Note: the PDK is modified. The flow below ran on ASAP7 with modified .lib files, in which the cells' delays, pin capacitances and power were randomly rescaled. The results are therefore not those of the original ASAP7. The other PDK files (.lef, .gds, wire RC) are unchanged.

`config.mk`:
```
export PLATFORM = asap7
export DESIGN_NAME = execution_condition_register_bank
export DESIGN_NICKNAME = d
export VERILOG_FILES = /design/src/rtl/ecr_pkg.sv /design/src/rtl/ecr_lock_slot.sv /design/src/rtl/execution_condition_register_bank.sv
export SDC_FILE = /design/constraint.sdc
export NUM_CORES = 1
export LEC_CHECK = 0
export ABC_AREA = 1
export BC_NLDM_LIB_FILES = /design/modified/asap7sc7p5t_AO_RVT_FF_nldm_211120.lib /design/modified/asap7sc7p5t_INVBUF_RVT_FF_nldm_220122.lib /design/modified/asap7sc7p5t_OA_RVT_FF_nldm_211120.lib /design/modified/asap7sc7p5t_SIMPLE_RVT_FF_nldm_211120.lib /design/modified/asap7sc7p5t_SEQ_RVT_FF_nldm_220123.lib
export BUFFER_PORTS_ARGS = -buffer_cell BUFx2_ASAP7_75t_R
export CORE_AREA = 1 1 13.9 19.2
export CORNER = BC
export DETAILED_ROUTE_END_ITERATION = 8
export DIE_AREA = 0 0 14.9 20.2
export PLACE_DENSITY = 0.7
export SYNTH_ARGS = -nofsm -noshare
export SYNTH_HDL_FRONTEND = slang
export SYNTH_SLANG_ARGS = --single-unit
```
`constraint.sdc`:
```
# times in ps, capacitances in fF
create_clock -name clk -period 386 [get_ports clk]
set_input_delay 57.9 -clock clk [delete_from_list [all_inputs] [get_ports clk]]
set_output_delay 57.9 -clock clk [all_outputs]
set_load 0.5 [all_outputs]
```
`src/rtl/ecr_pkg.sv`:
```
// Shared types and helpers for the execution condition register bank.
package ecr_pkg;

    // Lock state of one condition register.
    typedef enum logic {
        FREE = 1'b0,
        HELD = 1'b1
    } ecr_state_e;

    // Widest issue ID the age helper accepts.
    localparam int unsigned MAX_ID_WIDTH = 32;

    // a is older than b when the MSB of (a - b) mod 2^id_width is set.
    // Bits above id_width cannot influence bit id_width-1 of the difference,
    // so callers may pass zero-extended IDs of any width up to MAX_ID_WIDTH.
    // Equal IDs give a zero difference, hence neither is older.
    function automatic logic is_older(
        input logic [MAX_ID_WIDTH-1:0] a,
        input logic [MAX_ID_WIDTH-1:0] b,
        input int unsigned             id_width
    );
        logic [MAX_ID_WIDTH-1:0] w_diff;
        logic [MAX_ID_WIDTH-1:0] w_shifted;
        w_diff    = a - b;
        w_shifted = w_diff >> (id_width - 1);
        return w_shifted[0];
    endfunction

endpackage

```
`src/rtl/ecr_lock_slot.sv`:
```
// One condition register: exclusive write-lock FSM, age arbiter for
// acquisition, read/write grant generation and the committed value.
module ecr_lock_slot
    import ecr_pkg::*;
#(
    parameter int                    NUM_SICS    = 4,
    parameter int                    ID_WIDTH    = 4,
    parameter int                    DATA_WIDTH  = 2,
    parameter logic [DATA_WIDTH-1:0] RESET_VALUE = '0
) (
    input  logic                                 clk,
    input  logic                                 rst,
    input  logic [NUM_SICS-1:0]                  i_req_read,
    input  logic [NUM_SICS-1:0]                  i_req_write,
    input  logic [NUM_SICS-1:0][ID_WIDTH-1:0]    i_issue_id,
    input  logic [NUM_SICS-1:0]                  i_release,
    input  logic [NUM_SICS-1:0][DATA_WIDTH-1:0]  i_wdata,
    input  logic                                 i_flush_valid,
    input  logic [ID_WIDTH-1:0]                  i_flush_id,
    output logic [NUM_SICS-1:0]                  o_grant,
    output logic [DATA_WIDTH-1:0]                o_value,
    output logic                                 o_busy,
    output logic                                 o_bad_release
);

    localparam int PORT_W = (NUM_SICS > 1) ? $clog2(NUM_SICS) : 1;

    ecr_state_e          r_state;
    logic [PORT_W-1:0]   r_owner_port;
    logic [ID_WIDTH-1:0] r_owner_id;
    logic [DATA_WIDTH-1:0] r_value;

    logic                w_any_write;
    logic [PORT_W-1:0]   w_win_port;
    logic [ID_WIDTH-1:0] w_win_id;
    logic [NUM_SICS-1:0] w_is_owner;
    logic                w_squash;
    logic                w_owner_release;

    function automatic logic older(input logic [ID_WIDTH-1:0] a, input logic [ID_WIDTH-1:0] b);
        return is_older(MAX_ID_WIDTH'(a), MAX_ID_WIDTH'(b), ID_WIDTH);
    endfunction

    // Age arbiter: oldest requesting ID wins; strict comparison keeps the lowest port on ties.
    always_comb begin
        w_any_write = 1'b0;
        w_win_port  = '0;
        w_win_id    = '0;
        for (int s = 0; s < NUM_SICS; s++) begin
            if (i_req_write[s] && (!w_any_write || older(i_issue_id[s], w_win_id))) begin
                w_any_write = 1'b1;
                w_win_port  = PORT_W'(s);
                w_win_id    = i_issue_id[s];
            end
        end
    end

    // Per-port ownership, combined grants and bad-release detection.
    always_comb begin
        o_bad_release = 1'b0;
        for (int s = 0; s < NUM_SICS; s++) begin
            w_is_owner[s] = (r_state == HELD) && (r_owner_port == PORT_W'(s));
            // A reader passes if the slot is free, it is older than the owner, or it is the owner.
            o_grant[s]    = w_is_owner[s] |
                            (i_req_read[s] && ((r_state == FREE) ||
                                               older(i_issue_id[s], r_owner_id) ||
                                               w_is_owner[s]));
            o_bad_release = o_bad_release | (i_release[s] & ~w_is_owner[s]);
        end
    end

    // Flush only squashes owners strictly younger than the surviving flush ID.
    assign w_squash        = (r_state == HELD) && i_flush_valid && older(i_flush_id, r_owner_id);
    assign w_owner_release = i_release[r_owner_port];

    // Lock FSM: acquisition when free and no flush, release or squash when held.
    always_ff @(posedge clk) begin
        if (rst) begin
            r_state      <= FREE;
            r_owner_port <= '0;
            r_owner_id   <= '0;
            r_value      <= RESET_VALUE;
        end else begin
            case (r_state)
                FREE: begin
                    if (w_any_write && !i_flush_valid) begin
                        r_state      <= HELD;
                        r_owner_port <= w_win_port;
                        r_owner_id   <= w_win_id;
                    end
                end
                HELD: begin
                    // Squash takes priority: the owner's pending value is discarded.
                    if (w_squash) begin
                        r_state <= FREE;
                    end else if (w_owner_release) begin
                        r_state <= FREE;
                        r_value <= i_wdata[r_owner_port];
                    end
                end
                default: r_state <= FREE;
            endcase
        end
    end

    assign o_value = r_value;
    assign o_busy  = (r_state == HELD);

endmodule

```
`src/rtl/execution_condition_register_bank.sv`:
```
// Bank of lockable execution condition registers shared by the SIC array.
// SIC-facing buses are [SIC][ECR]; each slot works on an ECR-major view.
module execution_condition_register_bank
    import ecr_pkg::*;
#(
    parameter int                    NUM_ECRS    = 4,
    parameter int                    NUM_SICS    = 4,
    parameter int                    ID_WIDTH    = 4,
    parameter int                    DATA_WIDTH  = 2,
    parameter logic [DATA_WIDTH-1:0] RESET_VALUE = '0
) (
    input  logic                                               clk,
    input  logic                                               rst,
    input  logic [NUM_SICS-1:0][NUM_ECRS-1:0]                  sic_req_read,
    input  logic [NUM_SICS-1:0][NUM_ECRS-1:0]                  sic_req_write,
    input  logic [NUM_SICS-1:0][NUM_ECRS-1:0][ID_WIDTH-1:0]    sic_issue_id,
    input  logic [NUM_SICS-1:0][NUM_ECRS-1:0]                  sic_release,
    input  logic [NUM_SICS-1:0][NUM_ECRS-1:0][DATA_WIDTH-1:0]  sic_wdata,
    output logic [NUM_SICS-1:0][NUM_ECRS-1:0][DATA_WIDTH-1:0]  sic_rdata_out,
    output logic [NUM_SICS-1:0][NUM_ECRS-1:0]                  sic_grant_out,
    input  logic                                               flush_valid,
    input  logic [ID_WIDTH-1:0]                                flush_id,
    output logic [NUM_ECRS-1:0][DATA_WIDTH-1:0]                monitor_states,
    output logic [NUM_ECRS-1:0]                                monitor_busy,
    output logic                                               err_bad_release
);

    logic [NUM_ECRS-1:0] w_bad_release;
    logic                r_err_bad_release;

    for (genvar e = 0; e < NUM_ECRS; e++) begin : g_slot
        logic [NUM_SICS-1:0]                 w_req_read;
        logic [NUM_SICS-1:0]                 w_req_write;
        logic [NUM_SICS-1:0][ID_WIDTH-1:0]   w_issue_id;
        logic [NUM_SICS-1:0]                 w_release;
        logic [NUM_SICS-1:0][DATA_WIDTH-1:0] w_wdata;
        logic [NUM_SICS-1:0]                 w_grant;
        logic [DATA_WIDTH-1:0]               w_value;
        logic                                w_busy;

        for (genvar s = 0; s < NUM_SICS; s++) begin : g_sic
            assign w_req_read[s]        = sic_req_read[s][e];
            assign w_req_write[s]       = sic_req_write[s][e];
            assign w_issue_id[s]        = sic_issue_id[s][e];
            assign w_release[s]         = sic_release[s][e];
            assign w_wdata[s]           = sic_wdata[s][e];
            assign sic_grant_out[s][e]  = w_grant[s];
            assign sic_rdata_out[s][e]  = w_value;
        end

        ecr_lock_slot #(
            .NUM_SICS    (NUM_SICS),
            .ID_WIDTH    (ID_WIDTH),
            .DATA_WIDTH  (DATA_WIDTH),
            .RESET_VALUE (RESET_VALUE)
        ) u_slot (
            .clk           (clk),
            .rst           (rst),
            .i_req_read    (w_req_read),
            .i_req_write   (w_req_write),
            .i_issue_id    (w_issue_id),
            .i_release     (w_release),
            .i_wdata       (w_wdata),
            .i_flush_valid (flush_valid),
            .i_flush_id    (flush_id),
            .o_grant       (w_grant),
            .o_value       (w_value),
            .o_busy        (w_busy),
            .o_bad_release (w_bad_release[e])
        );

        assign monitor_states[e] = w_value;
        assign monitor_busy[e]   = w_busy;
    end

    // Sticky error: any slot seeing a non-owner release sets it until reset.
    always_ff @(posedge clk) begin
        if (rst) begin
            r_err_bad_release <= 1'b0;
        end else if (|w_bad_release) begin
            r_err_bad_release <= 1'b1;
        end
    end

    assign err_bad_release = r_err_bad_release;

endmodule
```
`asap7_excerpts/config.mk`:
```
# From asap7/config.mk (excerpt)
# The design's config.mk overrides what is set with ?=.
export DONT_USE_CELLS          = *x1p*_ASAP7* *xp*_ASAP7*
export DONT_USE_CELLS          += SDF* ICG*
export IO_PLACER_H             ?= M4
export IO_PLACER_V             ?= M5
export MIN_ROUTING_LAYER       ?= M2
export MIN_CLK_ROUTING_LAYER   ?= M4
export MAX_ROUTING_LAYER       ?= M7
```
`asap7_excerpts/tech.lef`:
```
# From asap7/lef/asap7_tech_1x_201209.lef (excerpt)
LAYER M2
  TYPE ROUTING ;
  DIRECTION HORIZONTAL ;
  WIDTH 0.018 ;
  PITCH 0.045 0.036 ;
END M2
LAYER M3
  TYPE ROUTING ;
  DIRECTION VERTICAL ;
  PITCH 0.036 ;
  WIDTH 0.018 ;
END M3
LAYER M4
  TYPE ROUTING ;
  DIRECTION HORIZONTAL ;
  PITCH 0.048 ;
  WIDTH 0.024 ;
END M4
LAYER M5
  TYPE ROUTING ;
  DIRECTION VERTICAL ;
  PITCH 0.048 ;
  WIDTH 0.024 ;
END M5
LAYER M6
  TYPE ROUTING ;
  DIRECTION HORIZONTAL ;
  PITCH 0.064 ;
  WIDTH 0.032 ;
END M6
LAYER M7
  TYPE ROUTING ;
  DIRECTION VERTICAL ;
  PITCH 0.064 ;
  WIDTH 0.032 ;
  TYPE ROUTING ;
  DIRECTION VERTICAL ;
END M7
# From asap7/lef/asap7sc7p5t_28_R_1x_220121a.lef (excerpt)
SITE asap7sc7p5t
  CLASS CORE ;
  SIZE 0.054 BY 0.270 ;
END asap7sc7p5t
```
`asap7_excerpts/setRC.tcl`:
```
# From asap7/setRC.tcl (excerpt)
# Resistance in kohm and capacitance in fF, per um of wire. Final timing uses extracted values instead.
set_layer_rc -layer M2 -resistance 4.62311E-02 -capacitance 1.84542E-01
set_layer_rc -layer M3 -resistance 3.63251E-02 -capacitance 1.53955E-01
set_layer_rc -layer M4 -resistance 2.03083E-02 -capacitance 1.89434E-01
set_layer_rc -layer M5 -resistance 1.93005E-02 -capacitance 1.71593E-01
set_layer_rc -layer M6 -resistance 1.18619E-02 -capacitance 1.76146E-01
set_layer_rc -layer M7 -resistance 1.25311E-02 -capacitance 1.47030E-01
set_wire_rc -signal -resistance 3.23151E-02 -capacitance 1.73323E-01
set_wire_rc -clock -resistance 5.13971E-02 -capacitance 1.44549E-01
```
`asap7_excerpts/modified/cells.lib`:
```
/* Modified .lib (not the original ASAP7 values) */
/* Excerpt of the modified library that the flow read. It holds, for a selection of cell families,
   the type with the most instances after synthesis of run 1. It also covers part of the worst setup
   path after layout of run 1. Some of that path's arcs have their delay table, with only the index
   points near the path's slews and loads. Further tables are examples, with their first few index
   points only. Units and nominal conditions, the same in each file, are given once. Other cells,
   attributes and tables are omitted. */
/* /design/modified/asap7sc7p5t_AO_RVT_FF_nldm_211120.lib (modified) */
library (asap7sc7p5t_AO_RVT_FF_nldm_211120) {
  delay_model : table_lookup;
  capacitive_load_unit (1,ff);
  leakage_power_unit : "1pW";
  time_unit : "1ps";
  voltage_unit : "1V";
  nom_voltage : 0.77;
  lu_table_template (delay_template_7x7_x1) {
    variable_1 : input_net_transition;
    variable_2 : total_output_net_capacitance;
  }
  cell (AOI21x1_ASAP7_75t_R) {
    area : 0.11664;
    leakage_power () {
      value : 102.607;
    }
    pin (Y) {
      direction : output;
      function : "(!A1 * !B) + (!A2 * !B)";
      timing () {
        related_pin : "A1";
        timing_sense : negative_unate;
        timing_type : combinational;
        cell_rise (delay_template_7x7_x1) {
          index_1 ("5, 10");
          index_2 ("0.36, 0.72, 1.44");
          values ( \
            "7.40049, 8.68542, 11.1336", \
            "8.56635, 9.9948, 12.4854" \
          );
        }
      }
    }
    pin (A1) {
      direction : input;
      capacitance : 1.10341;
      rise_capacitance : 1.08872;
      fall_capacitance : 1.10341;
    }
    pin (A2) {
      direction : input;
      capacitance : 0.969895;
      rise_capacitance : 0.969068;
      fall_capacitance : 0.969895;
    }
    pin (B) {
      direction : input;
      capacitance : 1.10504;
      rise_capacitance : 1.10504;
      fall_capacitance : 1.10283;
    }
  }
}
/* /design/modified/asap7sc7p5t_INVBUF_RVT_FF_nldm_220122.lib (modified) */
library (asap7sc7p5t_INVBUF_RVT_FF_nldm_211120) {
  lu_table_template (delay_template_7x7_x1) {
    variable_1 : input_net_transition;
    variable_2 : total_output_net_capacitance;
  }
  power_lut_template (power_template_7x7_x1) {
    variable_1 : input_transition_time;
    variable_2 : total_output_net_capacitance;
  }
  cell (BUFx2_ASAP7_75t_R) {
    area : 0.0729;
    leakage_power () {
      value : 121.77;
    }
    pin (Y) {
      direction : output;
      function : "A";
      timing () {
        related_pin : "A";
        timing_sense : positive_unate;
        timing_type : combinational;
        cell_fall (delay_template_7x7_x1) {
          index_1 ("5, 10");
          index_2 ("2.88, 5.76, 11.52");
          values ( \
            "16.2297, 20.1978, 27.4175", \
            "17.9349, 21.8726, 29.09" \
          );
        }
      }
    }
    pin (A) {
      direction : input;
      capacitance : 0.559731;
      rise_capacitance : 0.559731;
      fall_capacitance : 0.559405;
    }
  }
  cell (INVx1_ASAP7_75t_R) {
    area : 0.04374;
    leakage_power () {
      value : 28.7023;
    }
    pin (Y) {
      direction : output;
      function : "!A";
      timing () {
        related_pin : "A";
        timing_sense : negative_unate;
        timing_type : combinational;
        cell_fall (delay_template_7x7_x1) {
          index_1 ("5, 10, 20");
          index_2 ("0.72, 1.44");
          values ( \
            "4.7405, 6.44258", \
            "5.96953, 8.01608", \
            "7.51581, 10.2618" \
          );
        }
      }
      internal_power () {
        related_pin : "A";
        rise_power (power_template_7x7_x1) {
          index_1 ("5, 10");
          index_2 ("0.72, 1.44, 2.88");
          values ( \
            "0.143625, 0.14792, 0.151445", \
            "0.138286, 0.140871, 0.143488" \
          );
        }
      }
    }
    pin (A) {
      direction : input;
      capacitance : 0.492276;
      rise_capacitance : 0.492248;
      fall_capacitance : 0.492276;
    }
  }
}
/* /design/modified/asap7sc7p5t_OA_RVT_FF_nldm_211120.lib (modified) */
library (asap7sc7p5t_OA_RVT_FF_nldm_211120) {
  lu_table_template (delay_template_7x7_x1) {
    variable_1 : input_net_transition;
    variable_2 : total_output_net_capacitance;
  }
  cell (OA21x2_ASAP7_75t_R) {
    area : 0.10206;
    leakage_power () {
      value : 179.957;
    }
    pin (Y) {
      direction : output;
      function : "(A1 * B) + (A2 * B)";
      timing () {
        related_pin : "A1";
        timing_sense : positive_unate;
        timing_type : combinational;
        cell_rise (delay_template_7x7_x1) {
          index_1 ("5, 10, 20");
          index_2 ("1.44, 2.88");
          values ( \
            "13.7287, 15.95", \
            "15.0115, 17.2333", \
            "17.471, 19.6699" \
          );
        }
      }
    }
    pin (A1) {
      direction : input;
      capacitance : 0.636908;
      rise_capacitance : 0.628424;
      fall_capacitance : 0.636908;
    }
    pin (A2) {
      direction : input;
      capacitance : 0.667945;
      rise_capacitance : 0.667945;
      fall_capacitance : 0.667874;
    }
    pin (B) {
      direction : input;
      capacitance : 0.655411;
      rise_capacitance : 0.655411;
      fall_capacitance : 0.64813;
    }
  }
}
/* /design/modified/asap7sc7p5t_SIMPLE_RVT_FF_nldm_211120.lib (modified) */
library (asap7sc7p5t_SIMPLE_RVT_FF_nldm_250407) {
  lu_table_template (delay_template_7x7) {
    variable_1 : input_net_transition;
    variable_2 : total_output_net_capacitance;
  }
  power_lut_template (power_template_7x7) {
    variable_1 : input_transition_time;
    variable_2 : total_output_net_capacitance;
  }
  cell (AND3x1_ASAP7_75t_R) {
    area : 0.08748;
    cell_leakage_power : 62.5478;
    leakage_power () {
      value : 62.5478;
    }
    pin (Y) {
      direction : output;
      function : "(A * B * C)";
      timing () {
        related_pin : "A";
        timing_sense : positive_unate;
        timing_type : combinational;
        cell_rise (delay_template_7x7) {
          index_1 ("5, 10");
          index_2 ("0.72, 1.44");
          values ( \
            "15.8741, 18.454", \
            "17.1396, 19.7052" \
          );
        }
      }
    }
    pin (A) {
      direction : input;
      capacitance : 0.503058;
      rise_capacitance : 0.502365;
      fall_capacitance : 0.503058;
    }
    pin (B) {
      direction : input;
      capacitance : 0.471584;
      rise_capacitance : 0.471584;
      fall_capacitance : 0.462983;
    }
    pin (C) {
      direction : input;
      capacitance : 0.496971;
      rise_capacitance : 0.496971;
      fall_capacitance : 0.487778;
    }
  }
  cell (MAJx2_ASAP7_75t_R) {
    area : 0.13122;
    cell_leakage_power : 132.383;
    leakage_power () {
      value : 132.383;
    }
    pin (Y) {
      direction : output;
      function : "(A * B) + (A * C) + (B * C)";
      timing () {
        related_pin : "A";
        timing_sense : positive_unate;
        timing_type : combinational;
        cell_rise (delay_template_7x7) {
          index_1 ("5, 10, 20");
          index_2 ("1.44, 2.88, 5.76");
          values ( \
            "12.5593, 14.5024, 17.8265", \
            "13.6509, 15.591, 18.907", \
            "15.8102, 17.7445, 21.0527" \
          );
        }
      }
    }
    pin (A) {
      direction : input;
      capacitance : 0.514869;
      rise_capacitance : 0.514869;
      fall_capacitance : 0.514631;
    }
    pin (B) {
      direction : input;
      capacitance : 0.975546;
      rise_capacitance : 0.966927;
      fall_capacitance : 0.975546;
    }
    pin (C) {
      direction : input;
      capacitance : 0.840107;
      rise_capacitance : 0.838118;
      fall_capacitance : 0.840107;
    }
  }
  cell (NAND2x1_ASAP7_75t_R) {
    area : 0.08748;
    cell_leakage_power : 120.488;
    leakage_power () {
      value : 120.488;
    }
    pin (Y) {
      direction : output;
      function : "(!A) + (!B)";
      timing () {
        related_pin : "A";
        timing_sense : negative_unate;
        timing_type : combinational;
        cell_rise (delay_template_7x7) {
          index_1 ("5, 10");
          index_2 ("0.72, 1.44");
          values ( \
            "8.45288, 10.6353", \
            "10.2394, 12.4349" \
          );
        }
      }
    }
    pin (A) {
      direction : input;
      capacitance : 0.960292;
      rise_capacitance : 0.960292;
      fall_capacitance : 0.930326;
    }
    pin (B) {
      direction : input;
      capacitance : 0.961689;
      rise_capacitance : 0.960257;
      fall_capacitance : 0.961689;
    }
  }
  cell (NOR2x1_ASAP7_75t_R) {
    area : 0.08748;
    cell_leakage_power : 79.8188;
    leakage_power () {
      value : 79.8188;
    }
    pin (Y) {
      direction : output;
      function : "(!A * !B)";
      timing () {
        related_pin : "B";
        timing_sense : negative_unate;
        timing_type : combinational;
        cell_fall (delay_template_7x7) {
          index_1 ("5, 10, 20");
          index_2 ("0.72, 1.44, 2.88");
          values ( \
            "4.32344, 5.69098, 8.29575", \
            "5.32031, 6.80424, 9.4344", \
            "6.60772, 8.56987, 11.7077" \
          );
        }
      }
      internal_power () {
        related_pin : "B";
        rise_power (power_template_7x7) {
          index_1 ("5, 10");
          index_2 ("0.72, 1.44");
          values ( \
            "0.635227, 0.649907", \
            "0.618905, 0.631079" \
          );
        }
      }
    }
    pin (A) {
      direction : input;
      capacitance : 0.795291;
      rise_capacitance : 0.768508;
      fall_capacitance : 0.795291;
    }
    pin (B) {
      direction : input;
      capacitance : 0.806059;
      rise_capacitance : 0.806059;
      fall_capacitance : 0.804628;
    }
  }
  cell (NOR3x1_ASAP7_75t_R) {
    area : 0.16038;
    pin (Y) {
      direction : output;
      function : "(!A * !B * !C)";
      timing () {
        related_pin : "A";
        timing_sense : negative_unate;
        timing_type : combinational;
        cell_fall (delay_template_7x7) {
          index_1 ("10, 20");
          index_2 ("0.72, 1.44, 2.88");
          values ( \
            "6.06023, 7.48495, 10.181", \
            "7.47587, 9.37133, 12.4593" \
          );
        }
      }
    }
    pin (A) {
      direction : input;
      capacitance : 1.04772;
      rise_capacitance : 1.04772;
      fall_capacitance : 1.04428;
    }
    pin (B) {
      direction : input;
      capacitance : 1.01944;
      rise_capacitance : 0.983471;
      fall_capacitance : 1.01944;
    }
    pin (C) {
      direction : input;
      capacitance : 0.990756;
      rise_capacitance : 0.950876;
      fall_capacitance : 0.990756;
    }
  }
  cell (OR2x2_ASAP7_75t_R) {
    area : 0.08748;
    cell_leakage_power : 166.606;
    leakage_power () {
      value : 166.606;
    }
    pin (Y) {
      direction : output;
      function : "(A) + (B)";
      timing () {
        related_pin : "A";
        timing_sense : positive_unate;
        timing_type : combinational;
        cell_rise (delay_template_7x7) {
          index_1 ("5, 10, 20");
          index_2 ("1.44, 2.88, 5.76");
          values ( \
            "18.2831, 21.2979, 26.6126", \
            "20.2808, 23.2878, 28.6124", \
            "24.046, 27.0528, 32.3633" \
          );
        }
      }
    }
    pin (A) {
      direction : input;
      capacitance : 0.407624;
      rise_capacitance : 0.398673;
      fall_capacitance : 0.407624;
    }
    pin (B) {
      direction : input;
      capacitance : 0.40615;
      rise_capacitance : 0.40615;
      fall_capacitance : 0.405744;
    }
  }
  cell (XOR2x2_ASAP7_75t_R) {
    area : 0.16038;
    cell_leakage_power : 261.815;
    leakage_power () {
      value : 261.815;
    }
    pin (Y) {
      direction : output;
      function : "(A * !B) + (!A * B)";
      timing () {
        related_pin : "A";
        timing_sense : non_unate;
        timing_type : combinational;
        cell_rise (delay_template_7x7) {
          index_1 ("5, 10");
          index_2 ("1.44, 2.88, 5.76");
          values ( \
            "23.0015, 25.5757, 29.9579", \
            "24.4626, 27.0409, 31.4222" \
          );
        }
      }
    }
    pin (A) {
      direction : input;
      capacitance : 0.955993;
      rise_capacitance : 0.88197;
      fall_capacitance : 0.955993;
    }
    pin (B) {
      direction : input;
      capacitance : 1.03847;
      rise_capacitance : 1.03847;
      fall_capacitance : 1.03219;
    }
  }
}
/* /design/modified/asap7sc7p5t_SEQ_RVT_FF_nldm_220123.lib (modified) */
library (asap7sc7p5t_SEQ_RVT_FF_nldm_220123) {
  lu_table_template (delay_template_7x7) {
    variable_1 : input_net_transition;
    variable_2 : total_output_net_capacitance;
  }
  power_lut_template (passive_power_template_7x1) {
    variable_1 : input_transition_time;
  }
  cell (DFFHQNx1_ASAP7_75t_R) {
    area : 0.2916;
    leakage_power () {
      value : 221.526;
    }
    pin (QN) {
      direction : output;
      function : "IQN";
      timing () {
        related_pin : "CLK";
        timing_sense : non_unate;
        timing_type : rising_edge;
        cell_rise (delay_template_7x7) {
          index_1 ("5, 10, 20");
          index_2 ("0.72, 1.44, 2.88");
          values ( \
            "25.3162, 27.8147, 31.8997", \
            "26.4959, 28.9645, 33.0541", \
            "28.4188, 30.9188, 35.003" \
          );
        }
      }
    }
    pin (CLK) {
      direction : input;
      capacitance : 0.412388;
      rise_capacitance : 0.408785;
      fall_capacitance : 0.412388;
      internal_power () {
        when : "(!D * !QN)";
        fall_power (passive_power_template_7x1) {
          index_1 ("5, 10, 20");
          values ( \
            "0.671543, 0.666122, 0.661298" \
          );
        }
      }
    }
    pin (D) {
      direction : input;
      capacitance : 0.490866;
      rise_capacitance : 0.490866;
      fall_capacitance : 0.489212;
    }
    ff (IQN,IQNN) {
      clocked_on : "CLK";
      next_state : "!D";
    }
  }
}
```
(results with the modified .lib)
# Word-level counts from Yosys, hierarchy flattened
# Cells that the tools add are included.
dict set report word_totals {
  ff_bits 37
  output_inout_bits 61
  elab_cells 335
}
dict set report classes {
  n_addsub 32
  magnitude_cmp 4
  n_eq_ne 12
  muxes 76
  bitwise_logic 68
  n_reduce_logical 126
}
# op n
set ops {}
lappend ops {{$sub A4 B4 Y4} 32}
lappend ops {{$mux W4} 16}
lappend ops {{$logic_and A1 B1 Y1} 56}
lappend ops {{$logic_or A1 B1 Y1} 44}
lappend ops {{$mux W1} 36}
lappend ops {{$or A1 B1 Y1} 28}
lappend ops {{$mux W2} 12}
lappend ops {{$not A1 Y1} 24}
lappend ops {{$and A1 B1 Y1} 16}
lappend ops {{$bmux W2 S2} 4}
lappend ops {{$eq A2 B2 Y1 const B} 8}
lappend ops {{$logic_not A1 Y1} 13}
lappend ops {{$lt A2 B3 Y1 const B} 4}
lappend ops {{$reduce_and A3 Y1} 4}
lappend ops {{$bmux W1 S2} 4}
lappend ops {{$eq A2 B1 Y1 const B} 4}
lappend ops {{$logic_not A2 Y1} 4}
lappend ops {{$pmux W1 S2} 4}
lappend ops {{$reduce_and A2 Y1} 4}
lappend ops {{$reduce_or A4 Y1} 1}

# Longest topological paths before layout
# Gate-level depths: netlist of run 1.
dict set report depth {
  word_depth 16
  mapped_depth 31
}

# Modules after synthesis
# From an unflattened synthesis of run 1, not the netlist that was laid out.
dict set report hier_totals {
  hier_cells 950
  area_unflattened_um2 107.979
}
# module n_inst cells_per_inst area_each_um2 seq_area_each_um2
set by_module_without_submodules {}
lappend by_module_without_submodules {{ecr_lock_slot (g_slot[1].u_slot ...)} 3 226 26.069 2.624}
lappend by_module_without_submodules {{ecr_lock_slot (g_slot[0].u_slot)} 1 227 26.200 2.624}
lappend by_module_without_submodules {execution_condition_register_bank 1 45 3.572 0.292}

# Worst setup path before layout of run 1
# Ideal clock, no wire load.
dict set report synth_timing {
  kind {input to register}
  start {input sic_issue_id[5] (netlist name)}
  end {register g_slot[1].u_slot.r_owner_id[3]}
  setup_time_ps 11.2
  arrival_time_ps 290.1
  required_ps 374.8
  path_slack_ps 84.8
  stages 30
  path_buffers 0
  path_cell_list {INVx1 -> NOR2x2 -> NOR2x1 -> NOR2x1 -> NOR3x2 -> NOR2x2 -> NOR2x2 -> NOR3x2 -> NOR2x2 -> NOR2x2 -> NOR2x2 -> NOR2x1 -> NOR2x1 -> NOR3x1 -> NOR2x1 -> NOR2x1 -> NOR3x2 -> NOR2x2 -> INVx3 -> NOR2x1 -> NOR2x2 -> NOR2x2 -> NOR2x2 -> INVx2 -> NOR2x1 -> NOR3x2 -> NOR2x2 -> AND2x2 -> NOR2x1 -> NOR2x2}
}
dict set report synth_via {
  elab_chain_cells 15
  word_cells_on_any_way 20
  cone_classes {add/sub: 3; mux: 7; reduce/logical: 10}
}
# element line
set synth_lines {}
lappend synth_lines {{start, declared} execution_condition_register_bank.sv:16} ;# input logic [NUM_SICS-1:0][NUM_ECRS-1:0][ID_WIDTH-1:0] sic_issue_id,
lappend synth_lines {{$mux W4 *} ecr_lock_slot.sv:50} ;# if (i_req_write[s] && (!w_any_write || older(i_issue_id[s], w_win_id))) begin
lappend synth_lines {{$sub A4 B4 Y4} ecr_pkg.sv:24} ;# w_diff = a - b;
lappend synth_lines {{$logic_or A1 B1 Y1} ecr_lock_slot.sv:50}
lappend synth_lines {{$logic_and A1 B1 Y1} ecr_lock_slot.sv:50}
lappend synth_lines {{$mux W4 or $mux W1 (tied branches)} ecr_lock_slot.sv:50}
lappend synth_lines {{$sub A4 B4 Y4 or $logic_not A1 Y1 (tied branches)} {ecr_pkg.sv:24, ecr_lock_slot.sv:50}}
lappend synth_lines {{$logic_or A1 B1 Y1} ecr_lock_slot.sv:50}
lappend synth_lines {{$logic_and A1 B1 Y1} ecr_lock_slot.sv:50}
lappend synth_lines {{$mux W4 or $mux W1 (tied branches)} ecr_lock_slot.sv:50}
lappend synth_lines {{$sub A4 B4 Y4 or $logic_not A1 Y1 (tied branches)} {ecr_pkg.sv:24, ecr_lock_slot.sv:50}}
lappend synth_lines {{$logic_or A1 B1 Y1} ecr_lock_slot.sv:50}
lappend synth_lines {{$logic_and A1 B1 Y1} ecr_lock_slot.sv:50}
lappend synth_lines {{$mux W1} ecr_lock_slot.sv:50}
lappend synth_lines {{$logic_and A1 B1 Y1} ecr_lock_slot.sv:86} ;# if (w_any_write && !i_flush_valid) begin
lappend synth_lines {{$reduce_and A2 Y1 (no source line)} -}
lappend synth_lines {{end signal, assigned} ecr_lock_slot.sv:89} ;# r_owner_id <= w_win_id;
lappend synth_lines {{end, declared} ecr_lock_slot.sv:30} ;# logic [ID_WIDTH-1:0] r_owner_id;
# Mark *: on every way between the ends. The rest lies on a longest branch, timed or not.
# A chain may end at the register's enable or synchronous reset.

# Worst setup path after layout of run 1
dict set report layout_timing {
  start {input sic_req_write[2] (netlist name)}
  end {register g_slot[2].u_slot.r_owner_id[2]}
}
dict set report layout_via {
  elab_chain_cells 15
  word_cells_on_any_way 22
  cone_classes {add/sub: 3; mux: 8; reduce/logical: 11}
}
# element line
set layout_lines {}
lappend layout_lines {{start, declared} execution_condition_register_bank.sv:15} ;# input logic [NUM_SICS-1:0][NUM_ECRS-1:0] sic_req_write,
lappend layout_lines {{$mux W4 or $mux W1 (tied branches)} ecr_lock_slot.sv:50}
lappend layout_lines {{$sub A4 B4 Y4 or $logic_not A1 Y1 (tied branches)} {ecr_pkg.sv:24, ecr_lock_slot.sv:50}}
lappend layout_lines {{$logic_or A1 B1 Y1} ecr_lock_slot.sv:50}
lappend layout_lines {{$logic_and A1 B1 Y1} ecr_lock_slot.sv:50}
lappend layout_lines {{$mux W4 or $mux W1 (tied branches)} ecr_lock_slot.sv:50}
lappend layout_lines {{$sub A4 B4 Y4 or $logic_not A1 Y1 (tied branches)} {ecr_pkg.sv:24, ecr_lock_slot.sv:50}}
lappend layout_lines {{$logic_or A1 B1 Y1} ecr_lock_slot.sv:50}
lappend layout_lines {{$logic_and A1 B1 Y1} ecr_lock_slot.sv:50}
lappend layout_lines {{$mux W4 or $mux W1 (tied branches)} ecr_lock_slot.sv:50}
lappend layout_lines {{$sub A4 B4 Y4 or $logic_not A1 Y1 (tied branches)} {ecr_pkg.sv:24, ecr_lock_slot.sv:50}}
lappend layout_lines {{$logic_or A1 B1 Y1} ecr_lock_slot.sv:50}
lappend layout_lines {{$logic_and A1 B1 Y1} ecr_lock_slot.sv:50}
lappend layout_lines {{$mux W1} ecr_lock_slot.sv:50}
lappend layout_lines {{$logic_and A1 B1 Y1} ecr_lock_slot.sv:86}
lappend layout_lines {{$reduce_and A2 Y1 (no source line)} -}
lappend layout_lines {{end signal, assigned} ecr_lock_slot.sv:89}
lappend layout_lines {{end, declared} ecr_lock_slot.sv:30}
# Parallel ways exist; a longest one is shown, timed or not.

# Use of the excerpt's cells after synthesis of run 1
# lib_cell n total_area_um2
set synth_cell_usage {}
lappend synth_cell_usage {NOR2x1 229 20.033}
lappend synth_cell_usage {INVx1 140 6.124}
lappend synth_cell_usage {NOR3x1 97 15.557}
lappend synth_cell_usage {BUFx2 55 4.010}
lappend synth_cell_usage {OA21x2 51 5.205}
lappend synth_cell_usage {DFFHQNx1 37 10.789}
lappend synth_cell_usage {AOI21x1 28 3.266}
lappend synth_cell_usage {AND3x1 27 2.362}
lappend synth_cell_usage {XOR2x2 25 4.010}
lappend synth_cell_usage {MAJx2 25 3.280}
lappend synth_cell_usage {NAND2x1 24 2.100}
lappend synth_cell_usage {OR2x2 13 1.137}
lappend synth_cell_usage {{types not in the excerpt (20)} 184 24.786}
lappend synth_cell_usage {{all cells} 935 102.658}

# Slew, load and delay along the final worst setup path of run 1
# With extracted wires. A load is pins plus wire; the timer also models wire resistance, so a delay can differ from the table's value at that load.
dict set report layout_launch {
  kind {input to register}
  input_arrival_ps 57.9
}
# lib_cell pins edges wire_delay_in_ps in_slew_ps fanout load_fF arc_delay_ps
set layout_path_arcs {}
lappend layout_path_arcs {BUFx2 A->Y fall->fall 0.0 0.1 7 6.56 19.3}
lappend layout_path_arcs {INVx3 A->Y fall->rise 0.7 21.1 3 3.87 10.8}
lappend layout_path_arcs {NOR2x1 A->Y rise->fall 0.3 13.8 2 1.77 9.1}
lappend layout_path_arcs {NOR2x1 B->Y fall->rise 0.1 10.8 1 0.80 5.8}
lappend layout_path_arcs {NOR2x1 A->Y rise->fall 0.1 7.0 1 1.03 6.2}
lappend layout_path_arcs {NOR3x1 C->Y fall->rise 0.1 7.2 2 2.19 9.7}
lappend layout_path_arcs {NOR2x1 B->Y rise->fall 0.2 14.1 1 0.99 6.5}
lappend layout_path_arcs {NOR2x1 B->Y fall->rise 0.1 7.2 1 2.23 7.9}
lappend layout_path_arcs {NOR3x2 A->Y rise->fall 0.2 12.7 5 5.81 10.9}
lappend layout_path_arcs {NOR2x2 B->Y fall->rise 0.3 17.9 5 4.17 10.0}
lappend layout_path_arcs {NOR2x1 B->Y rise->fall 0.3 14.7 1 0.91 6.4}
lappend layout_path_arcs {NOR2x1 B->Y fall->rise 0.1 9.2 3 2.65 9.2}
lappend layout_path_arcs {{(+8 left out)} - - - - - - -}
lappend layout_path_arcs {NOR3x1 A->Y rise->fall 0.3 13.2 1 1.06 7.2}
lappend layout_path_arcs {NOR2x1 B->Y fall->rise 0.1 12.1 1 0.53 5.3}
lappend layout_path_arcs {INVx1 A->Y rise->fall 0.0 6.3 1 0.83 5.3}
lappend layout_path_arcs {NOR2x1 B->Y fall->rise 0.0 6.1 2 2.06 7.4}
lappend layout_path_arcs {NOR2x1 B->Y rise->fall 0.2 11.7 1 1.02 6.2}
lappend layout_path_arcs {NOR2x1 B->Y fall->rise 0.1 7.4 1 2.16 7.9}
lappend layout_path_arcs {NOR3x2 A->Y rise->fall 0.1 12.1 5 6.19 11.0}
lappend layout_path_arcs {NOR2x2 B->Y fall->rise 0.4 18.4 6 5.65 11.7}
lappend layout_path_arcs {NOR2x1 B->Y rise->fall 0.7 16.9 1 1.19 7.4}
lappend layout_path_arcs {NOR3x1 A->Y fall->rise 0.1 8.8 1 0.91 6.1}
lappend layout_path_arcs {NOR2x1 B->Y rise->fall 0.1 9.8 1 1.68 7.1}
lappend layout_path_arcs {NOR2x2 B->Y fall->rise 0.1 10.1 1 0.57 4.7}
dict set report layout_path_end {
  arrival_time_ps 333.7
  required_ps 422.7
  path_slack_ps 88.9
}

(results with the modified .lib)
==> flow_summary.ini, run 1 <==
[sta]
rsz0062_at_grt = false
final.period_utilization_pct = 77.0
setup-tns-final_ps = 0
max_clock_freq_mhz = 3370
final.setup_skew_ps = 2.15
timing_max_transition_violations_final = 0
fin_crit_ps = 297
worst_setup_slack_after_layout_ps = 88.9
hold_viol = 0
relSlewSlack_pct = 65.9
setup_viol_count_final = 0
max_slew.worst_pin.slew_ps = 109

[route]
route.final.wire_length_um = 2350
route.detailed.wl_per_inst_um = 1.91
drt_first_iter_violations = 82
detailroute.via_count = 7895
route.antenna.remaining_nets = 0
drt-vias-per-instance = 6.41
drt_pass1_iterations = 4
remaining_drc_errors = 0

[logic_synthesis]
mappedNetlistArea_um2 = 103
netlist_top_cells_area = NOR2x1_ASAP7_75t_R 20%, NOR3x1_ASAP7_75t_R 15%, DFFHQNx1_ASAP7_75t_R 11%
ys_types = 32
synth_flop_cell = DFFHQNx1_ASAP7_75t_R
post_synth_most_frequent_cells = 229 x NOR2x1_ASAP7_75t_R, 140 x INVx1_ASAP7_75t_R, 97 x NOR3x1_ASAP7_75t_R
ys_seq_area_share_pct = 10.5
ys.warnings.count = 1
netlist.top_cell.by_area = NOR2x1_ASAP7_75t_R
syn_inst = 935
synth_area_per_cell_um2 = 0.110
synth_seq_cells = 37
synthArstFlopShare_pct = 0
synthesis.nets = 1086
synth_top_cell_area_share_pct = 19.5
synth_most_common_cell = NOR2x1_ASAP7_75t_R

[grt]
grt_start_max_net_pins = 22
grt-ovfl-total = 0
grt_first_pass_wirelength_um = 3760
first_global_vias = 7954
global_route.usage.total_pct = 9.53

[critical_path]
regToRegEndpoint = g_slot[3].u_slot.o_value[1]
r2r_slack_ps = 196
worstSetupEndpoint = g_slot[2].u_slot.r_owner_id[2]
timing_worst_setup_path_type = primary input to flip-flop
cp_slowest_stage_delay_ps = 19
cp.required_ps = 423
worstPathArrival_ps = 334
worst_path_max_delay_cell = BUFx2_ASAP7_75t_R
timing.critical_path.fanout_max = 7
timing.critical_path.mode_cell = NOR2x1_ASAP7_75t_R
crit_start = sic_req_write[2]
critPathCaptureType = flip-flop
launch_instance_of_the_worst_register_to_register_path = g_slot[3].u_slot.r_owner_id[1]
timing.reg2reg.worst_path_depth = 8
setup.worst_path.start_class = primary input

[layout]
layout-area-overhead-vs-synth_pct = 15.9
layout.core_utilization_pct = 51.2
num-nets-final = 1248
n_antenna_cell = 0
stdcell_count = 1232
final_layout_size_suffix_gt1_share_pct = 40.3

[power]
internal_power_w = 0.000448
worst_supply_voltage_drop_on_vdd_v = 0.00241
total_power_w = 0.000765
total_leakage_power_nw = 105
power.share.clock_pct = 15.1
sw_frac_of_total_pct = 41.4
power_switching_w = 0.000317
power.density_cell_area_nw_per_um2 = 6430
comb_power_share_pct = 61.6
seq_power_share_pct = 23.3

[clock_network]
sinks_on_the_clock_net = 37
cts_post_setup_buffers_inserted = 0
cts-root-to-sink-buffers = 2
numCtsBuffers = 5
cts_tree = done
worstSkewPairLatency_ps = 43
ctsRootBufferMaster = BUFx4_ASAP7_75t_R
cts.clk_slew.worst_paths_ps = 16
cts_resized = 0
cts-htree-levels = 2
cts.hold.buffers_added = 0

[placed_design]
dp.cells = 1224
gp_congestion = 0.587
detailed_place_hpwl_um = 2100
port_buffers = 211
dpl_worst_slack_ps = 42.3

[die]
core-area_um2 = 232
std_cell_rows = 67
floorplan.die_area_um2 = 301
die_h_um = 20.2
chipWidth_um = 14.9
ioPinCount = 212
initial_core_util_pct = 44.2

[job]
count_of_max_cap_constraint_violations = 0

[worst_hold_path]
worstHoldPathType = flip-flop to flip-flop

[outcome]
outcome = complete, no violations
## worst max-delay path, delay by kind of cell
kind                   cells  cell delay [ps]
buffers and inverters      4               42
and+or+nand+nor           28              227
## layout make-up
class / count / area (um^2)
well taps: 134 / 3.91
clock buffers: 8 / 1.15
fillers: 1293 / 113
flip-flops and latches: 37 / 10.8
inverters: 159 / 7.35
repair buffers: 211 / 15.4
multi-input cells: 683 / 80.4
## per-layer routing
metal / vias to the layer above / routed length (um) / GRT usage, % / share of wire, %
M1: 3314 / - / - / -
M2: 4108 / 781 / 17.7 / 33
M3: 343 / 1280 / 22.3 / 54
M4: 130 / 145 / 2.23 / 6.2
M5: 0 / 150 / 3.43 / 6.4
M6: 0 / 0 / 0 / 0
M7: - / 0 / 0 / 0
## registers in the layout (all words and copies together) (netlist names)
| name | count |
|---|---|
| g_slot.u_slot.o_value | 8 |
| g_slot.u_slot.o_busy | 4 |
| g_slot.u_slot.r_owner_port | 8 |
| g_slot.u_slot.r_owner_id | 16 |
| err_bad_release | 1 |
## logic make-up after synthesis
| group | share of synthesized area, % |
|---|---|
| AND/OR/NAND/NOR | 51.6 |
| buffers and inverters | 11.1 |
| AO/OA/AOI/OAI | 19.2 |
| flip-flops | 10.5 |
| XOR/XNOR | 4.40 |
| adder cells (fa/ha/maj) | 3.20 |
## how the worst min path moves through the flow
stage / start / end / slack [ps] / cells past startpoint
2_1_floorplan: err_bad_release / err_bad_release / 36 / 2
3_3_place_gp: err_bad_release / err_bad_release / 37 / 2
3_5_place_dp: err_bad_release / err_bad_release / 37 / 2
4_1_cts: err_bad_release / err_bad_release / 38 / 2
5_1_grt: err_bad_release / err_bad_release / 38 / 2
6_report: err_bad_release / err_bad_release / 37 / 2
## through the flow
| step | cell area (um^2) | hold WS, ps |
|---|---|---|
| floorplan | 103 | 35.8 |
| global placement | 118 | 36.7 |
| detailed placement | 118 | 37.1 |
| CTS | 119 | 37.5 |
| global route | 119 | 37.7 |
| finish | 119 | 37.4 |
## power groups by stage
stage	logic (W)	clock network [W]	registers (W)
5_1_grt	0.000496	0.000121	0.000180
3_5_place_dp	0.000473	0	0.000183
2_1_floorplan	0.000401	0	0.000166
4_1_cts	0.000474	0.000117	0.000178
6_report	0.000471	0.000116	0.000178
3_3_place_gp	0.000470	0	0.000183
## cell usage in the layout (no fill, tap or decap), types with 7 or more instances in the layout
cell,netlist,final
NOR2x2_ASAP7_75t_R,37,37
AO22x1_ASAP7_75t_R,12,12
BUFx2_ASAP7_75t_R,55,211
NOR2x1_ASAP7_75t_R,229,229
AND2x4_ASAP7_75t_R,7,7
AND3x1_ASAP7_75t_R,27,27
DFFHQNx1_ASAP7_75t_R,37,37
AOI21x1_ASAP7_75t_R,28,28
NOR3x2_ASAP7_75t_R,13,13
OA21x2_ASAP7_75t_R,51,51
AO21x1_ASAP7_75t_R,19,19
AO221x1_ASAP7_75t_R,12,12
XOR2x2_ASAP7_75t_R,25,25
AND2x2_ASAP7_75t_R,10,10
OA22x2_ASAP7_75t_R,20,20
OR2x2_ASAP7_75t_R,13,13
INVx1_ASAP7_75t_R,140,140
MAJx2_ASAP7_75t_R,25,25
NOR3x1_ASAP7_75t_R,97,97
NAND2x1_ASAP7_75t_R,24,24
INVx2_ASAP7_75t_R,13,13
OAI22x1_ASAP7_75t_R,14,14
(Power assumes the default switching activity.)
==> run 2: changes to the inputs <==
==> constraint.sdc (replaced) <==
# times in ps, capacitances in fF
create_clock -name clk -period 284 [get_ports clk]
set_input_delay 42.6 -clock clk [delete_from_list [all_inputs] [get_ports clk]]
set_output_delay 42.6 -clock clk [all_outputs]
set_load 0.5 [all_outputs]
(results with the modified .lib)
==> flow_summary.ini, run 2 (synthesis results as in run 1) <==
[outcome]
outcome = complete, no violations

[power]
total_leakage_power_nw = 117
seq_power_share_pct = 22.1
worst_supply_voltage_drop_on_vdd_v = 0.00326
power.density_cell_area_nw_per_um2 = 8460
total_power_w = 0.00109
comb_power_share_pct = 65.7
sw_frac_of_total_pct = 41.0
power_switching_w = 0.000449
internal_power_w = 0.000645
power.share.clock_pct = 12.2

[layout]
n_antenna_cell = 0
largest_reg_flops = 16
registers.top_by_ff_count = g_slot.u_slot.r_owner_id
num-nets-final = 1360
post-route-cell-area_um2 = 129
fillers = 1386
layout-area-overhead-vs-synth_pct = 26.1
most_frequent_standard_cell_in_the_layout_excluding_fill_and_tap_cells = NOR2x1_ASAP7_75t_R
final_layout_size_suffix_gt1_share_pct = 47.0
most-common-layout-cells = 224 x NOR2x1_ASAP7_75t_R, 207 x BUFx2_ASAP7_75t_R, 135 x INVx1_ASAP7_75t_R

[clock_network]
sinks_on_the_clock_net = 37
cts-root-to-sink-buffers = 2
ctsRootBufferMaster = BUFx4_ASAP7_75t_R
numCtsBuffers = 5
cts_tree = done
cts-htree-levels = 2
cts.clk_slew.worst_paths_ps = 17
worstSkewPairLatency_ps = 43

[critical_path]
cp.required_ps = 321
cp_slowest_stage_delay_ps = 16
critPathCaptureType = flip-flop
setup.worst_path.start_class = primary input
worstPathArrival_ps = 308
timing.reg2reg.worst_path_depth = 8
worst_path_max_delay_cell = AND2x2_ASAP7_75t_R
launch_instance_of_the_worst_register_to_register_path = g_slot[3].u_slot.r_owner_id[1]
regToRegEndpoint = g_slot[3].u_slot.o_value[0]
timing_worst_setup_path_type = primary input to flip-flop
timing.critical_path.fanout_max = 7
timing.critical_path.mode_cell = NOR2x1_ASAP7_75t_R
r2r_slack_ps = 95

[sta]
final.setup_skew_ps = 2.82
setup_viol_count_final = 0
max_slew.worst_pin.slew_ps = 98.1
timing_max_transition_violations_final = 0
fin_crit_ps = 272
hold_viol = 0
max_clock_freq_mhz = 3680
worst_setup_slack_after_layout_ps = 12.4
final.period_utilization_pct = 95.6
relSlewSlack_pct = 69.3

[worst_hold_path]
worst_hold_startpoint = sic_issue_id[58]
worstHoldPathType = primary input to flip-flop
holdPathEnd = g_slot[2].u_slot.r_owner_id[2]
timing.hold.worst_path_depth = 5

[placed_design]
detailed_place.area_um2 = 128
gp_congestion = 0.586
port_buffers = 211
detailed_place_hpwl_um = 2180
dpl_worst_slack_ps = -44.0

[grt]
global_route.usage.total_pct = 9.77
first_global_vias = 8628
grt_first_pass_wirelength_um = 3870
grt_start_max_net_pins = 21
grt-ovfl-total = 0

[die]
die_h_um = 20.2
core-area_um2 = 232
chipWidth_um = 14.9
std_cell_rows = 67
ioPinCount = 212
floorplan.die_area_um2 = 301
initial_core_util_pct = 44.2

[route]
drt_pass1_iterations = 4
dr_wl_m4_um = 144
routedLengthm2_um = 806
remaining_drc_errors = 0
drt-vias-per-instance = 6.26
route.final.wire_length_um = 2420
detailroute.via_count = 8415
drt_first_iter_violations = 92
wl_m3_um = 1320
route.antenna.remaining_nets = 0
route.detailed.wl_per_inst_um = 1.80

[job]
count_of_max_cap_constraint_violations = 0
-- run 2: cell types whose count changed in the layout (fill, tap and decap cells not counted), sizes merged --
cell and change:
BUF +110, INV +2
-- run 2: power groups by stage --
stage	Sequential [W]	Combinational (W)	Clock (W)
final	0.000242	0.000719	0.000134
after floorplan	0.000225	0.000547	0
after detailed placement	0.000248	0.000715	0
after global placement	0.000248	0.000709	0
after CTS	0.000242	0.000717	0.000135
after global routing	0.000244	0.000755	0.000140
-- run 2: what timing repair did --
item | 4_1_cts | 5_1_grt
setup buffers | 0 | 3
resized for setup | 0 | 15
hold buffers | 0 | 0
setup endpoints to repair | 0 | 16
endpoints found under the hold margin | 0 | 0
-- run 2: final cells by class --
cell class | count | area (um^2) | area share (%)
multi-input combinational | 683 | 81.0 | 62.6
timing repair buffer | 323 | 25.3 | 19.5
sequential | 37 | 10.8 | 8.34
inverter | 159 | 7.46 | 5.77
tap | 134 | 3.91 | 3.02
clock buffer | 6 | 0.831 | 0.642
clock inverter | 2 | 0.131 | 0.101
-- run 2: critical path, delay by kind of cell --
kind                   cells  cell delay (ps)
and+or+nand+nor           26              222
buffers and inverters      4               37
-- run 2: worst max path at each step --
stage / from / slack [ps] / endpoint / depth (start not counted)
after CTS: sic_req_write[2] / 5 / g_slot[2].u_slot.r_owner_id[2] / 29
final: sic_req_write[0] / 12 / g_slot[0].u_slot.r_owner_id[2] / 30
after global placement: sic_req_write[2] / -38 / g_slot[2].u_slot.r_owner_id[2] / 29
after detailed placement: sic_req_write[2] / -44 / g_slot[2].u_slot.r_owner_id[2] / 29
after global routing: sic_req_write[3] / -0.04 / g_slot[3].u_slot.r_owner_id[1] / 30
after floorplan: sic_req_write[1] / 0.2 / g_slot[1].u_slot.r_owner_id[3] / 30
-- run 2: routing by layer --
| layer | GRT usage [%] | up-vias | share of wire [%] |
|---|---|---|---|
| M1 | - | 3537 | - |
| M2 | 18.0 | 4385 | 33 |
| M3 | 23.3 | 359 | 54 |
| M4 | 1.99 | 134 | 5.9 |
| M5 | 3.43 | 0 | 6.4 |
| M6 | 0 | 0 | 0 |
| M7 | 0 | - | 0 |
-- run 2: through the flow --
stage	utilization, %	hold slack, ps	setup TNS, ps	instances
floorplan	-	35.8	0	935
global placement	54.9	36.7	-745	1333
detailed placement	54.9	36.9	-816	1333
CTS	55.3	25.1	0	1341
global route	55.7	25.6	-0.0376	1344
finish	55.7	26.1	0	1344
==> run 3: changes to the inputs <==
--- a/config.mk
+++ b/config.mk
@@ -7,9 +7,10 @@
 export LEC_CHECK = 0
 export ABC_AREA = 1
 export BC_NLDM_LIB_FILES = /design/modified/asap7sc7p5t_AO_RVT_FF_nldm_211120.lib /design/modified/asap7sc7p5t_INVBUF_RVT_FF_nldm_220122.lib /design/modified/asap7sc7p5t_OA_RVT_FF_nldm_211120.lib /design/modified/asap7sc7p5t_SIMPLE_RVT_FF_nldm_211120.lib /design/modified/asap7sc7p5t_SEQ_RVT_FF_nldm_220123.lib
-export BUFFER_PORTS_ARGS = -buffer_cell BUFx2_ASAP7_75t_R
+export BUFFER_PORTS_ARGS = -buffer_cell BUFx3_ASAP7_75t_R
 export CORE_AREA = 1 1 13.9 19.2
 export CORNER = BC
+export CTS_BUF_LIST = BUFx8_ASAP7_75t_R
 export DETAILED_ROUTE_END_ITERATION = 8
 export DIE_AREA = 0 0 14.9 20.2
 export PLACE_DENSITY = 0.7
(results with the modified .lib)
==> flow_summary.ini, run 3 (synthesis results as in run 1) <==
[outcome]
outcome = complete, no violations

[critical_path]
worst_path_max_delay_cell = AND2x4_ASAP7_75t_R
critPathCaptureType = flip-flop
timing.critical_path.fanout_max = 6
cp.required_ps = 314
timing.critical_path.mode_cell = NOR2x1_ASAP7_75t_R
r2r_slack_ps = 97
crit_start = sic_req_write[0]
launch_instance_of_the_worst_register_to_register_path = g_slot[3].u_slot.r_owner_id[1]
worstPathArrival_ps = 304
timing_worst_setup_path_type = primary input to flip-flop
worstSetupEndpoint = g_slot[0].u_slot.r_owner_id[1]
regToRegEndpoint = g_slot[3].u_slot.o_value[1]
setup.worst_path.start_class = primary input
timing.reg2reg.worst_path_depth = 8
cp_slowest_stage_delay_ps = 18

[power]
total_leakage_power_nw = 125
comb_power_share_pct = 65.8
internal_power_w = 0.000688
power.share.clock_pct = 13.1
worst_supply_voltage_drop_on_vdd_v = 0.00303
sw_frac_of_total_pct = 40.2
seq_power_share_pct = 21.1
power.density_cell_area_nw_per_um2 = 8600
power_switching_w = 0.000462

[route]
route.antenna.remaining_nets = 0
drt-vias-per-instance = 6.18
dr_wl_m4_um = 148
remaining_drc_errors = 0
drt_pass1_iterations = 3
route.detailed.wl_per_inst_um = 1.83
wl_m3_um = 1350
route.final.wire_length_um = 2470
routedLengthm2_um = 816
drt_first_iter_violations = 169
detailroute.via_count = 8326

[die]
die_h_um = 20.2
core-area_um2 = 232
ioPinCount = 212
std_cell_rows = 67
floorplan.die_area_um2 = 301
initial_core_util_pct = 44.2
chipWidth_um = 14.9

[layout]
largest_reg_flops = 16
most_frequent_standard_cell_in_the_layout_excluding_fill_and_tap_cells = BUFx3_ASAP7_75t_R
n_antenna_cell = 0
num-nets-final = 1363
layout-area-overhead-vs-synth_pct = 30.3
registers.top_by_ff_count = g_slot.u_slot.r_owner_id
final_layout_size_suffix_gt1_share_pct = 48.2
most-common-layout-cells = 322 x BUFx3_ASAP7_75t_R, 215 x NOR2x1_ASAP7_75t_R, 131 x INVx1_ASAP7_75t_R

[grt]
global_route.usage.total_pct = 9.91
grt-ovfl-total = 0
grt_start_max_net_pins = 22
first_global_vias = 8537
grt_first_pass_wirelength_um = 3890

[clock_network]
worstSkewPairLatency_ps = 38
ctsRootBufferMaster = BUFx8_ASAP7_75t_R
cts-root-to-sink-buffers = 2
cts-htree-levels = 2
cts.clk_slew.worst_paths_ps = 12
numCtsBuffers = 5
sinks_on_the_clock_net = 37
cts_tree = done

[sta]
final.period_utilization_pct = 96.6
relSlewSlack_pct = 66.8
hold_viol = 0
worst_setup_slack_after_layout_ps = 9.73
setup_viol_count_final = 0
finalHoldWorstSlack_ps = 29.3
timing_max_transition_violations_final = 0
fin_crit_ps = 274
max_clock_freq_mhz = 3650
final.setup_skew_ps = 1.79
max_slew.worst_pin.slew_ps = 106

[placed_design]
detailed_place_hpwl_um = 2200
gp_congestion = 0.582
port_buffers = 211
dpl_worst_slack_ps = -38.7

[worst_hold_path]
worstHoldPathType = primary input to flip-flop

[job]
count_of_max_cap_constraint_violations = 0
==> run 3: power groups by stage <==
stage,registers [W],logic [W],clock network [W]
2_1_floorplan,0.000225,0.000547,0
3_3_place_gp,0.000248,0.000736,0
3_5_place_dp,0.000248,0.000742,0
4_1_cts,0.000243,0.000744,0.000152
5_1_grt,0.000245,0.000793,0.000158
6_report,0.000243,0.000757,0.000151
==> run 3: cell type report <==
| cell class | count | area (um^2) |
|---|---|---|
| Clock inverter | 3 | 0.481 |
| Clock buffer | 5 | 0.875 |
| Sequential cell | 37 | 10.8 |
| Timing Repair Buffer | 326 | 28.7 |
| Multi-Input combinational cell | 683 | 81.5 |
| Inverter | 159 | 7.49 |
| Tap cell | 134 | 3.91 |
| Fill cell | 1353 | 98.8 |
==> run 3: how the worst min path moves through the flow <==
| stage | start | endpoint | slack [ps] | cells after the start |
|---|---|---|---|---|
| final | rst | g_slot[3].u_slot.r_owner_id[0] | 29 | 2 |
| after global routing | rst | g_slot[3].u_slot.r_owner_id[0] | 30 | 2 |
| after detailed placement | err_bad_release | err_bad_release | 37 | 2 |
| after CTS | sic_issue_id[50] | g_slot[0].u_slot.r_owner_id[2] | 29 | 4 |
| after global placement | err_bad_release | err_bad_release | 37 | 2 |
| after floorplan | err_bad_release | err_bad_release | 36 | 2 |
==> run 3: per-layer routing <==
layer / vias to the layer above / global-route usage (%) / share of wire [%]
M1: 3544 / - / -
M2: 4298 / 18.2 / 33
M3: 355 / 23.6 / 55
M4: 129 / 2.14 / 6.0
M5: 0 / 3.45 / 6.3
M6: 0 / 0 / 0
M7: - / 0 / 0
==> run 3: worst max-delay path, delay by kind of cell <==
kind                   cells  cell delay (ps)
AO/OA/AOI/OAI              1               10
XOR/XNOR                   1               15
buffers and inverters      4               43
AND/OR/NAND/NOR           19              187
==> run 3: timing repair <==
item | CTS | global route
resized for setup | 0 | 25
setup buffers | 0 | 8
endpoints found under the setup margin | 0 | 17
hold buffers | 0 | 0
==> run 3: stage by stage <==
stage               cells  power, W  util [%]  area [um^2]  TNS [ps]
finish               1347   0.00115      57.5          134         0
detailed placement   1331  0.000990      56.2          131      -697
CTS                  1339   0.00114      56.8          132         0
floorplan             935  0.000772         -          103         0
global placement     1331  0.000984      56.2          131      -602
global route         1347   0.00120      57.5          134     -2.82
